### src/rtl/addend_collector_pkg.sv
// Shared definitions for the addend collector: packing FSM encoding and
// the width helpers used to size the sum, the lane counter and the tree depth.
package addend_collector_pkg;

  typedef enum logic [1:0] {
    ST_EMPTY = 2'd0,
    ST_FILL  = 2'd1,
    ST_READY = 2'd2
  } fill_state_t;

  function automatic int calcClog2(input int value);
    return (value <= 1) ? 0 : $clog2(value);
  endfunction

  function automatic int sumWidth(input int dataWidth, input int length);
    return dataWidth + calcClog2(length);
  endfunction

endpackage

### src/rtl/addend_collector_if.sv
// Upstream addend stream and downstream result stream of the collector.
// The slave modport is the collector's view; master is the environment's view.
interface addend_collector_if
  import addend_collector_pkg::*;
#(
  parameter int DATA_WIDTH = 32,
  parameter int LENGTH     = 8,
  parameter int OUT_WIDTH  = sumWidth(DATA_WIDTH, LENGTH),
  parameter int CNT_WIDTH  = calcClog2(LENGTH + 1)
);

  logic                         s_valid;
  logic                         s_ready;
  logic signed [DATA_WIDTH-1:0] s_data;
  logic                         s_last;
  logic                         m_valid;
  logic                         m_ready;
  logic signed [OUT_WIDTH-1:0]  m_sum;
  logic [CNT_WIDTH-1:0]         m_count;

  modport master (
    output s_valid, s_data, s_last, m_ready,
    input  s_ready, m_valid, m_sum, m_count
  );

  modport slave (
    input  s_valid, s_data, s_last, m_ready,
    output s_ready, m_valid, m_sum, m_count
  );

endinterface

### src/rtl/addend_collector_tree.sv
// Pipelined balanced adder tree: one register level per tree level, stalled
// as a whole by in_advance. Lanes beyond LENGTH are padded with zero.
module AdderTreePipelined
  import addend_collector_pkg::*;
#(
  parameter int DATA_WIDTH = 32,
  parameter int LENGTH     = 8,
  parameter int OUT_WIDTH  = sumWidth(DATA_WIDTH, LENGTH)
) (
  input  logic                         clk,
  input  logic                         rst_n,
  input  logic                         in_advance,
  input  logic [LENGTH*DATA_WIDTH-1:0] in_data,
  output logic signed [OUT_WIDTH-1:0]  out_sum
);

  localparam int LATENCY = calcClog2(LENGTH);
  localparam int LEAVES  = 1 << LATENCY;
  localparam int EXT     = OUT_WIDTH - DATA_WIDTH;

  // Heap layout: node k sums children 2k and 2k+1; indices >= LEAVES are the
  // sign-extended input lanes, so the root (node 1) sits LATENCY registers deep.
  logic signed [OUT_WIDTH-1:0] r_node [1:LEAVES-1];
  logic signed [OUT_WIDTH-1:0] w_all  [2:2*LEAVES-1];

  always_comb begin
    for (int k = 2; k < LEAVES; k++) begin
      w_all[k] = r_node[k];
    end
    for (int i = 0; i < LEAVES; i++) begin
      w_all[LEAVES+i] = '0;
    end
    for (int i = 0; i < LENGTH; i++) begin
      w_all[LEAVES+i] = {{EXT{in_data[i*DATA_WIDTH+DATA_WIDTH-1]}},
                         in_data[i*DATA_WIDTH +: DATA_WIDTH]};
    end
  end

  always_ff @(posedge clk or negedge rst_n) begin
    if (!rst_n) begin
      for (int k = 1; k < LEAVES; k++) begin
        r_node[k] <= '0;
      end
    end else if (in_advance) begin
      for (int k = 1; k < LEAVES; k++) begin
        r_node[k] <= w_all[2*k] + w_all[2*k+1];
      end
    end
  end

  assign out_sum = r_node[1];

endmodule

### src/rtl/addend_collector.sv
// Packs signed addends into LENGTH-wide vectors (closable early with s_last)
// and sums each vector through a pipelined tree with a matching token line.
module addend_collector
  import addend_collector_pkg::*;
#(
  parameter int DATA_WIDTH = 32,
  parameter int LENGTH     = 8,
  parameter int OUT_WIDTH  = sumWidth(DATA_WIDTH, LENGTH)
) (
  input  logic            clk,
  input  logic            rst_n,
  addend_collector_if.slave bus
);

  localparam int LATENCY   = calcClog2(LENGTH);
  localparam int CNT_WIDTH = calcClog2(LENGTH + 1);

  fill_state_t                  r_state, w_stateNext;
  logic [CNT_WIDTH-1:0]         r_count, w_countNext, w_baseCount;
  logic [LENGTH*DATA_WIDTH-1:0] r_lanes, w_lanesNext;
  logic [LATENCY-1:0]           r_tokValid;
  logic [CNT_WIDTH-1:0]         r_tokCount [LATENCY];
  logic signed [OUT_WIDTH-1:0]  w_treeSum;
  logic                         w_advance, w_sReady, w_accept, w_launch, w_close;

  assign w_advance = !r_tokValid[LATENCY-1] || bus.m_ready;
  assign w_sReady  = (r_state != ST_READY) || w_advance;
  assign w_accept  = bus.s_valid && w_sReady;
  assign w_launch  = (r_state == ST_READY) && w_advance;

  // On a launch edge the buffer empties first, so a word accepted on the same
  // edge lands in lane 0 of the next vector and no bubble cycle is lost.
  always_comb begin
    w_stateNext = r_state;
    w_countNext = r_count;
    w_lanesNext = r_lanes;
    w_baseCount = r_count;
    w_close     = 1'b0;
    if (w_launch) begin
      w_baseCount = '0;
      w_countNext = '0;
      w_lanesNext = '0;
      w_stateNext = ST_EMPTY;
    end
    if (w_accept) begin
      for (int i = 0; i < LENGTH; i++) begin
        if (w_baseCount == CNT_WIDTH'(i)) begin
          w_lanesNext[i*DATA_WIDTH +: DATA_WIDTH] = bus.s_data;
        end
      end
      w_countNext = w_baseCount + CNT_WIDTH'(1);
      w_close     = bus.s_last || (w_baseCount == CNT_WIDTH'(LENGTH - 1));
      w_stateNext = w_close ? ST_READY : ST_FILL;
    end
  end

  always_ff @(posedge clk or negedge rst_n) begin
    if (!rst_n) begin
      r_state <= ST_EMPTY;
      r_count <= '0;
      r_lanes <= '0;
    end else begin
      r_state <= w_stateNext;
      r_count <= w_countNext;
      r_lanes <= w_lanesNext;
    end
  end

  // Token line tracks which tree slots carry a real vector and its length.
  always_ff @(posedge clk or negedge rst_n) begin
    if (!rst_n) begin
      r_tokValid <= '0;
      for (int i = 0; i < LATENCY; i++) begin
        r_tokCount[i] <= '0;
      end
    end else if (w_advance) begin
      r_tokValid[0] <= w_launch;
      r_tokCount[0] <= w_launch ? r_count : '0;
      for (int i = 1; i < LATENCY; i++) begin
        r_tokValid[i] <= r_tokValid[i-1];
        r_tokCount[i] <= r_tokCount[i-1];
      end
    end
  end

  AdderTreePipelined #(
    .DATA_WIDTH (DATA_WIDTH),
    .LENGTH     (LENGTH),
    .OUT_WIDTH  (OUT_WIDTH)
  ) u_tree (
    .clk        (clk),
    .rst_n      (rst_n),
    .in_advance (w_advance),
    .in_data    (r_lanes),
    .out_sum    (w_treeSum)
  );

  assign bus.s_ready = w_sReady;
  assign bus.m_valid = r_tokValid[LATENCY-1];
  assign bus.m_sum   = w_treeSum;
  assign bus.m_count = r_tokCount[LATENCY-1];

endmodule

### src/flat_wrapper.sv
// flat-port wrapper written by rule: the top's interface ports become plain ports
module addend_collector_flat import addend_collector_pkg::*;
#(
  parameter int DATA_WIDTH = 32,
  parameter int LENGTH     = 8,
  parameter int OUT_WIDTH  = sumWidth(DATA_WIDTH, LENGTH)
)
  (clk, rst_n, bus_s_valid, bus_s_data, bus_s_last, bus_m_ready, bus_s_ready, bus_m_valid, bus_m_sum, bus_m_count);
  addend_collector_if #(.DATA_WIDTH(DATA_WIDTH), .LENGTH(LENGTH), .OUT_WIDTH(OUT_WIDTH)) bus_i ();
  input  logic clk;
  input  logic rst_n;
  input wire logic [$bits(bus_i.s_valid)-1:0] bus_s_valid;
  input wire logic [$bits(bus_i.s_data)-1:0] bus_s_data;
  input wire logic [$bits(bus_i.s_last)-1:0] bus_s_last;
  input wire logic [$bits(bus_i.m_ready)-1:0] bus_m_ready;
  output wire logic [$bits(bus_i.s_ready)-1:0] bus_s_ready;
  output wire logic [$bits(bus_i.m_valid)-1:0] bus_m_valid;
  output wire logic [$bits(bus_i.m_sum)-1:0] bus_m_sum;
  output wire logic [$bits(bus_i.m_count)-1:0] bus_m_count;
  assign bus_i.s_valid = bus_s_valid;
  assign bus_i.s_data = bus_s_data;
  assign bus_i.s_last = bus_s_last;
  assign bus_i.m_ready = bus_m_ready;
  assign bus_s_ready = bus_i.s_ready;
  assign bus_m_valid = bus_i.m_valid;
  assign bus_m_sum = bus_i.m_sum;
  assign bus_m_count = bus_i.m_count;
  addend_collector #(.DATA_WIDTH(DATA_WIDTH), .LENGTH(LENGTH), .OUT_WIDTH(OUT_WIDTH)) u_core (.clk(clk), .rst_n(rst_n), .bus(bus_i));
endmodule
### config.mk
export PLATFORM = asap7
export DESIGN_NAME = addend_collector_flat
export DESIGN_NICKNAME = d
export VERILOG_FILES = /design/src/rtl/addend_collector_pkg.sv /design/src/rtl/addend_collector_if.sv /design/src/rtl/addend_collector_tree.sv /design/src/rtl/addend_collector.sv /design/src/flat_wrapper.sv
export SDC_FILE = /design/constraint.sdc
export NUM_CORES = 1
export LEC_CHECK = 0
export ABC_AREA = 1
export BUFFER_PORTS_ARGS = -buffer_cell BUFx4_ASAP7_75t_R
export CAP_MARGIN = 5
export CELL_PAD_IN_SITES_DETAIL_PLACEMENT = 1
export CELL_PAD_IN_SITES_GLOBAL_PLACEMENT = 1
export CORE_ASPECT_RATIO = 2
export CORE_MARGIN = 1.2
export CORE_UTILIZATION = 32
export CORNER = WC
export DETAILED_ROUTE_END_ITERATION = 10
export PLACE_DENSITY = 0.63
export SLEW_MARGIN = 25
export SYNTH_ARGS = -nofsm -noshare
export SYNTH_HDL_FRONTEND = slang
export SYNTH_SLANG_ARGS = --single-unit
### constraint.sdc
# times in ps, capacitances in fF
create_clock -name clk -period 620 [get_ports clk]
set_clock_uncertainty 20 [all_clocks]
set_input_delay 62 -clock clk [delete_from_list [all_inputs] [get_ports clk]]
set_output_delay 62 -clock clk [all_outputs]
set_load 2 [all_outputs]
==> impl_metrics.yaml, run 1 <==
pwr:
  pwr-share-comb_pct: 58.8
  power.total_mw: 4.88
  p_clk_share_pct: 14.2
  p_leak_nw: 7330
  powerDensity_nw_per_um2: 7510
  p_seq_share_pct: 27.0
  vdd_drop_max_mv: 2.93
  p_sw_share_pct: 41.3
  p_int_mw: 2.86
  switchingPower_mw: 2.01
finish:
  utilization_pct: 36.7
  nets: 5408
  layoutNonFillerInstCount: 5932
  final_cell_area_sq_um: 649
  fill_cells: 10900
  drive_above_1_share_pct: 26.6
  areaGrowthSynthToFinish_pct: 13.6
  diodes: 0
placement:
  place_ws_ps: -77.3
  dpl-instance-area_sq_um: 621
  place_congestion: 0.611
  portBuffers: 77
  dp_cells: 5729
  hpwl_um: 13300
synth:
  yosysTopAreaCell: "DFFASRHQNx1"
  netlist_area_sq_um: 571
  yosys-top-cells-count: "700 x INVx1, 576 x AO21x1, 512 x DFFASRHQNx1"
  synth_seq_cells: 512
  yosys.cell_types.count: 36
  synthCells: 4560
  synth.most_common_cell: "INVx1"
  synth_top_area_share_pct: 34.0
  syn_avg_cell_area_sq_um: 0.125
  synthArstFlopShare_pct: 100
  yosysWarnings: 1
  netlist_top_cells_area: "DFFASRHQNx1 34%, AO21x1 8.8%, XOR2x2 7.8%, NOR2x1 7.5%, AOI21x1 5.9%"
  synth_ff_type: "DFFASRHQNx1"
  ys_seq_area_share_pct: 34.0
route:
  postRouteAntennaNets: 0
  firstDrtPassIters: 4
  dr_wl_m4_um: 477
  vias_per_cell: 6.65
  wl_m2_um: 4640
  totalWireLength_um: 15700
  drc: 0
  wl_m3_um: 10100
  drt_iter0_drc: 504
  wl_per_cell_um: 2.65
  vias: 39500
critical_path:
  slowest_stage: "FAx1"
  startpoint: "u_core.r_lanes[134]$_DFF_PN0_"
  cpPeakStageDelay_ps: 113
  path_class: "register to register"
  cp.required_ps: 691
  path_buf_inv: 0
  crit_family: "compound AO/OA/AOI/OAI gates"
  critPathCaptureType: "register"
  path_max_fanout: 2
  crit_chain: "XOR2x2, NAND2x2, NOR2x1, NAND2x1, AOI21x1, OAI21x1, NAND2x1, AOI21x1, OAI21x1, FAx1, NOR2x1, AO21x1"
  reg2reg_from: "u_core.r_lanes[134]$_DFF_PN0_"
  critical_path_arrival_ps: 712
  start_kind: "register"
timing:
  tns_ps: -21.2
  rsz0062_at_grt: "yes"
  holdWs_ps: 9.31
  setup_viol: 1
  relSlewSlack_pct: 28.1
  drv_slew: 0
  finalCriticalPeriod_ps: 641
  max_freq_mhz: 1560
  hold_violations: 0
  post-route-period-util_pct: 103
  worst_slew_pin_slew_ps: 230
  finalWorstSetupSlack_ps: -21.2
hold_path:
  hold_class: "input port to register"
  hp-start: "bus_m_ready"
clock_tree:
  clkLatencyLatePin_ps: 126
  htreeDepth: 1
  cts_sinks: 512
  clkTransAtPathRegs_ps: 22
  cts_tree: "built"
  cts_buffers: 29
  clockBufferDepth: 3
  root_buffer: "BUFx16f"
global_route:
  grt_pass1_wl_um: 23000
  grt_remaining_overflow: 0
  grt_pass1_vias: 39200
  gr-usage-all-layers_pct: 9.31
  grt_max_degree: 79
status:
  status: "finished with violations"
  failed_checks: "negative setup slack"
floorplanning:
  start_util_pct: 32.3
  num_rows: 220
  ioPinCount: 78
  dieArea_sq_um: 2010
  die_w_um: 32.3
  die_height_um: 62.2
  core_sq_um: 1770
job:
  maxCapViolations: 0
-- worst reg2reg max path, stage by stage, from the launching register on --
cell and delay [ps]:
DFFASRHQNx1 98, XOR2x2 57, NAND2x2 27, NOR2x1 23
NAND2x1 30, AOI21x1 30, OAI21x1 35, NAND2x1 32
AOI21x1 39, OAI21x1 27, FAx1 114, NOR2x1 39
AO21x1 36
-- worst paths after layout --
kind                                                         endpoint  slack (ps)  cells past startpoint
worst min-delay path            u_core.u_tree.r_node[115]$_DFFE_PN0P_           9                      4
worst min register to register       u_core.r_tokValid[2]$_DFFE_PN0P_          68                      1
max in group asynchronous               u_core.r_lanes[253]$_DFF_PN0_         434                      4
worst max register to register   u_core.u_tree.r_node[66]$_DFFE_PN0P_         -21                     12
worst max-delay path             u_core.u_tree.r_node[66]$_DFFE_PN0P_         -21                     12
min in group asynchronous                u_core.r_lanes[35]$_DFF_PN0_          24                      4
-- state kept, by name, summed over array words and instances (netlist names) --
signal	count
u_core.bus.m_count	4
u_core.r_count	4
u_core.r_lanes	256
u_core.r_state	2
u_core.r_tokCount	8
u_core.r_tokValid	3
u_core.u_tree.out_sum	35
u_core.u_tree.r_node	200
-- cell usage in the layout (no fill, tap or decap), types with 269 or more instances in the layout --
master       instances
INVx1              694
BUFx2              300
NAND2x1            269
AOI21x1            288
XOR2x2             278
AND3x1             276
DFFASRHQNx1        512
NOR2x1             484
TIEHIx1            512
AO21x1             576
AND2x2             344
-- area by class of cell --
type | count | area (sq um) | area share [%]
Multi-Input combinational cell | 3156 | 332 | 51.2
Inverter | 710 | 31.4 | 4.84
Clock buffer | 42 | 14.1 | 2.17
Timing Repair Buffer | 437 | 37.5 | 5.77
Clock inverter | 12 | 1.39 | 0.213
Tie cell | 512 | 22.4 | 3.45
Tap cell | 551 | 16.1 | 2.47
Sequential cell | 512 | 194 | 29.9
-- power groups by stage --
stage	logic, mW	registers [mW]	clock network, mW
floorplan	2.33	1.33	0
CTS	2.86	1.32	0.705
finish	2.87	1.32	0.694
detailed placement	2.83	1.34	0
global placement	2.81	1.33	0
global route	3.01	1.34	0.728
-- kinds of logic (layout without fill, tap and decap cells) --
family | count (synthesis) | count (layout) | synth area share (%)
buf+inv | 891 | 1201 | 7.92
xor+xnor | 411 | 411 | 11.5
compound gates | 1178 | 1178 | 21.1
fa+ha+maj | 116 | 116 | 2.83
other cells | 1 | 512 | 0.00765
simple gates | 1451 | 1451 | 22.6
flops | 512 | 512 | 34.0
-- repair_timing --
item	4_1_cts	5_1_grt
hold buffers	71	0
pin swaps	21	38
setup endpoints to repair	5	55
setup buffers	40	34
hold endpoints to repair	301	0
-- per-layer routing --
layer | part of all wire (%) | track usage (%)
M2 | 30 | 15.3
M3 | 64 | 25.6
M4 | 3.0 | 0.699
M5 | 3.2 | 2.10
M6 | 0 | 0
M7 | 0 | 0
Note: power is estimated with default switching activity, not from simulation.
==> run 2: changes to the inputs <==
MAX_ROUTING_LAYER = M5   (was default)
==> impl_metrics.yaml, run 2 (synthesized netlist as in run 1, its figures left out) <==
status:
  status: "finished with violations"
  failed_checks: "negative setup slack"
floorplanning:
  num_rows: 220
  ioPinCount: 78
  die_height_um: 62.2
  die_w_um: 32.3
  start_util_pct: 32.3
  core_sq_um: 1770
  dieArea_sq_um: 2010
critical_path:
  crit_family: "compound AO/OA/AOI/OAI gates"
  critical_path_arrival_ps: 684
  start_kind: "register"
  cpPeakStageDelay_ps: 93
  critPathCaptureType: "register"
  cpMostUsedCell: "AO21x1"
  path_buf_inv: 2
  path_class: "register to register"
  cp.required_ps: 681
  slowest_stage: "DFFASRHQNx1"
  path_max_fanout: 2
  crit_chain: "NOR2x1, FAx1, INVx1, NAND3x1, AOI21x1, NAND2x1, AO21x1, NAND2x1, AOI21x1, INVx1, AO21x1, FAx1, AO21x1, OAI21x1"
route:
  wl_m3_um: 10200
  totalWireLength_um: 15900
  postRouteAntennaNets: 0
  drc: 0
  dr_wl_m4_um: 461
  wl_per_cell_um: 2.70
  routed.top_layer: "M5"
  vias: 39600
  vias_per_cell: 6.72
  wl_m2_um: 4720
  firstDrtPassIters: 4
  drt_iter0_drc: 562
clock_tree:
  root_buffer: "BUFx16f"
  cts_tree: "built"
  cts_buffers: 29
  clkTransAtPathRegs_ps: 25
  clockBufferDepth: 3
  clkLatencyLatePin_ps: 131
  cts_sinks: 512
  htreeDepth: 1
timing:
  finalWorstSetupSlack_ps: -3.54
  tns_ps: -3.54
  max_freq_mhz: 1600
  rsz0062_at_grt: "yes"
  holdWs_ps: 18.6
  post-route-period-util_pct: 101
  setup_viol: 1
  relSlewSlack_pct: 29.6
  worst_slew_pin_slew_ps: 225
  finalCriticalPeriod_ps: 624
  hold_violations: 0
  drv_slew: 0
finish:
  final_common_cell: "INVx1"
  drive_above_1_share_pct: 26.1
  nets: 5379
  areaGrowthSynthToFinish_pct: 13.2
  seqCellArea_sq_um: 194
  multi_input_area_sq_um: 332
  diodes: 0
  largest_reg_flops: 256
  top_register: "u_core.r_lanes"
  layout_common_cells: "697 x INVx1, 576 x AO21x1, 512 x DFFASRHQNx1, 512 x TIEHIx1, 485 x NOR2x1"
  fill_cells: 10900
global_route:
  grt_max_degree: 85
  grt_pass1_wl_um: 23200
  grt_remaining_overflow: 0
  gr-usage-all-layers_pct: 12.3
  grt_pass1_vias: 39500
pwr:
  powerDensity_nw_per_um2: 7540
  vdd_drop_max_mv: 2.74
  p_leak_nw: 7260
hold_path:
  hold_class: "input port to asynchronous set/reset pin"
placement:
  hpwl_um: 13400
  portBuffers: 77
  place_congestion: 0.684
job:
  maxCapViolations: 0
==> run 2: cell types whose count changed in the layout (fill, tap and decap cells not counted), moves of 4 or more <==
cell,before,now
BUFx2,300,270
INVx4,3,7
INVx2,12,8
BUFx6f,20,16
==> run 2: layer usage <==
layer  global-route usage, %  vias to the layer above
M7                         -                        -
M3                      25.9                      951
M2                      15.5                    23000
M5                      2.08                        0
M4                     0.676                      171
M6                         -                        0
M1                         -                    15500
==> run 2: worst paths after layout <==
path	start	end	cells past startpoint	slack, ps
max	u_core.u_tree.r_node[0]$_DFFE_PN0P_	u_core.u_tree.r_node[172]$_DFFE_PN0P_	14	-4
min	rst_n	u_core.r_tokCount[10]$_DFFE_PN0P_	4	19
max reg2reg	u_core.u_tree.r_node[0]$_DFFE_PN0P_	u_core.u_tree.r_node[172]$_DFFE_PN0P_	14	-4
min reg2reg	u_core.r_tokValid[1]$_DFFE_PN0P_	u_core.r_tokValid[2]$_DFFE_PN0P_	1	68
max in group asynchronous	rst_n	u_core.u_tree.r_node[170]$_DFFE_PN0P_	6	431
min in group clk	bus_s_valid	u_core.r_state[1]$_DFFE_PN0P_	4	22
==> run 2: tightest hold or removal path: stages <==
cell    delay (ps)
BUFx2           19
BUFx2           24
BUFx12          37
BUFx6f          61
==> run 2: where the power goes <==
part | switching (mW) | internal, mW | total [mW]
Sequential | 0.267 | 1.05 | 1.32
Combinational | 1.46 | 1.38 | 2.85
Clock | 0.284 | 0.418 | 0.702
==> run 2: layout make-up <==
type | instances | area share, %
multi-input cells | 3156 | 51.4
flip-flops and latches | 512 | 30.0
repair buffers | 408 | 5.45
inverters | 710 | 4.85
tie cells | 512 | 3.46
well taps | 551 | 2.48
clock buffers | 42 | 2.25
clock inverters | 10 | 0.140
==> run 2: stage by stage <==
step	util (%)	total power, mW	cell area, sq um	cells	setup WS [ps]
3_3_place_gp	35.1	4.14	621	5734	6.72
4_1_cts	36.3	4.88	643	5861	-4.79
5_1_grt	36.5	5.07	647	5901	-34.3
3_5_place_dp	35.1	4.17	622	5736	3.86
2_1_floorplan	-	3.66	594	5071	22.5
6_report	36.5	4.88	647	5901	-3.54
==> run 2: repair_timing <==
action / 4_1_cts / 5_1_grt
endpoints found under the hold margin: 310 / 0
endpoints found under the setup margin: 2 / 66
hold buffers: 71 / 0
pin swaps: 2 / 20
setup buffers: 2 / 36
==> run 3: changes to the inputs <==
SKIP_LAST_GASP = 1   (was default)
==> impl_metrics.yaml, run 3 (synthesized netlist as in run 1, its figures left out) <==
pwr:
  pwr-share-comb_pct: 58.5
  p_leak_nw: 7260
  p_clk_share_pct: 14.4
  power.total_mw: 4.87
  p_seq_share_pct: 27.1
  powerDensity_nw_per_um2: 7540
  p_sw_share_pct: 41.3
  switchingPower_mw: 2.01
  p_int_mw: 2.86
  vdd_drop_max_mv: 2.74
global_route:
  grt_remaining_overflow: 0
  grt_pass1_vias: 39500
  gr-usage-all-layers_pct: 12.3
  grt_max_degree: 85
  grt_pass1_wl_um: 23200
timing:
  finalWorstSetupSlack_ps: -3.71
  post-route-period-util_pct: 101
  max_freq_mhz: 1600
  setup_viol: 1
  worst_slew_pin_slew_ps: 224
  finalCriticalPeriod_ps: 624
  relSlewSlack_pct: 30.1
  drv_slew: 0
  tns_ps: -3.71
  hold_violations: 0
  rsz0062_at_grt: "yes"
critical_path:
  cp.required_ps: 681
  path_max_fanout: 2
  crit_family: "compound AO/OA/AOI/OAI gates"
  cpPeakStageDelay_ps: 93
  critical_path_arrival_ps: 685
  crit_chain: "NOR2x1, FAx1, INVx1, NAND3x1, AOI21x1, NAND2x1, AO21x1, NAND2x1, AOI21x1, INVx1, AO21x1, FAx1, AO21x1, OAI21x1"
  cpMostUsedCell: "AO21x1"
  path_class: "register to register"
  start_kind: "register"
  critPathCaptureType: "register"
  path_buf_inv: 2
  slowest_stage: "DFFASRHQNx1"
hold_path:
  hold_class: "input port to asynchronous set/reset pin"
floorplanning:
  ioPinCount: 78
  dieArea_sq_um: 2010
  num_rows: 220
  die_height_um: 62.2
  start_util_pct: 32.3
  die_w_um: 32.3
  core_sq_um: 1770
job:
  maxCapViolations: 0
finish:
  diodes: 0
  nets: 5379
  drive_above_1_share_pct: 26.1
  areaGrowthSynthToFinish_pct: 13.2
  largest_reg_flops: 256
  fill_cells: 10900
  final_common_cell: "INVx1"
  layout_common_cells: "698 x INVx1, 576 x AO21x1, 512 x DFFASRHQNx1, 512 x TIEHIx1, 486 x NOR2x1"
  utilization_pct: 36.5
  final_cell_area_sq_um: 647
  top_register: "u_core.r_lanes"
clock_tree:
  clkTransAtPathRegs_ps: 26
  cts_sinks: 512
  clkLatencyLatePin_ps: 131
  htreeDepth: 1
  root_buffer: "BUFx16f"
  cts_buffers: 29
  cts_tree: "built"
  clockBufferDepth: 3
route:
  drc: 0
  drt_iter0_drc: 549
  firstDrtPassIters: 4
  vias_per_cell: 6.71
  totalWireLength_um: 15900
  postRouteAntennaNets: 0
  wl_per_cell_um: 2.70
  vias: 39600
status:
  failed_checks: "negative setup slack"
  status: "finished with violations"
placement:
  place_congestion: 0.684
  portBuffers: 77
  dpl-instance-area_sq_um: 622
  hpwl_um: 13400
-- run 3: changes by cell type in the layout (fill, tap and decap cells not counted) --
cell | previous run | this run
INVx1 | 697 | 698
INVx2 | 8 | 7
NAND2x1 | 271 | 272
NAND2x2 | 3 | 2
NOR2x1 | 485 | 486
NOR2x2 | 5 | 4
-- run 3: path summary, 6_finish.rpt --
| kind | startpoint | to | slack (ps) | cells past startpoint |
|---|---|---|---|---|
| max in group asynchronous | rst_n | u_core.u_tree.r_node[170]$_DFFE_PN0P_ | 431 | 6 |
| min in group clk | bus_s_valid | u_core.r_count[0]$_DFF_PN0_ | 23 | 4 |
| setup / recovery | u_core.u_tree.r_node[0]$_DFFE_PN0P_ | u_core.u_tree.r_node[172]$_DFFE_PN0P_ | -4 | 14 |
| setup reg to reg | u_core.u_tree.r_node[0]$_DFFE_PN0P_ | u_core.u_tree.r_node[172]$_DFFE_PN0P_ | -4 | 14 |
| hold / removal | rst_n | u_core.u_tree.r_node[188]$_DFFE_PN0P_ | 19 | 4 |
| hold reg to reg | u_core.r_tokValid[1]$_DFFE_PN0P_ | u_core.r_tokValid[2]$_DFFE_PN0P_ | 68 | 1 |
-- run 3: worst min-delay path, delay by kind of cell --
kind | cells | cell delay (ps)
buffers and inverters | 4 | 130
-- run 3: repair_timing --
action,4_1_cts,5_1_grt
setup endpoints to repair,2,66
hold buffers,71,0
pin swaps,2,20
endpoints found under the hold margin,310,0
setup buffers,2,36
-- run 3: metal layers --
layer	GRT usage (%)	wire length, um	vias up
M7	-	0	-
M4	0.676	472	165
M1	-	-	15500
M2	15.5	4710	23000
M3	25.9	10200	946
M6	-	0	0
M5	2.08	506	0
-- run 3: power by group through the flow --
stage | clock network (mW) | logic [mW] | registers [mW]
floorplan | 0 | 2.33 | 1.33
global placement | 0 | 2.81 | 1.33
detailed placement | 0 | 2.83 | 1.34
CTS | 0.712 | 2.85 | 1.33
global route | 0.736 | 2.99 | 1.34
finish | 0.702 | 2.85 | 1.32
-- run 3: through the flow --
stage               cells  worst slack [ps]  hold WS [ps]
floorplan            5071              22.5          13.8
global placement     5734              6.72          61.6
detailed placement   5736              3.86          62.0
CTS                  5861             -4.79          7.57
global route         5901             -34.3          8.35
finish               5901             -3.71          18.6
-- run 3: final cells by class --
class	count	area (sq um)	share of cell area, %
multi-input cells	3156	332	51.4
flip-flops and latches	512	194	30.0
repair buffers	408	35.2	5.45
inverters	710	31.4	4.85
tie cells	512	22.4	3.46
well taps	551	16.1	2.48
clock buffers	42	14.6	2.25
clock inverters	10	0.904	0.140
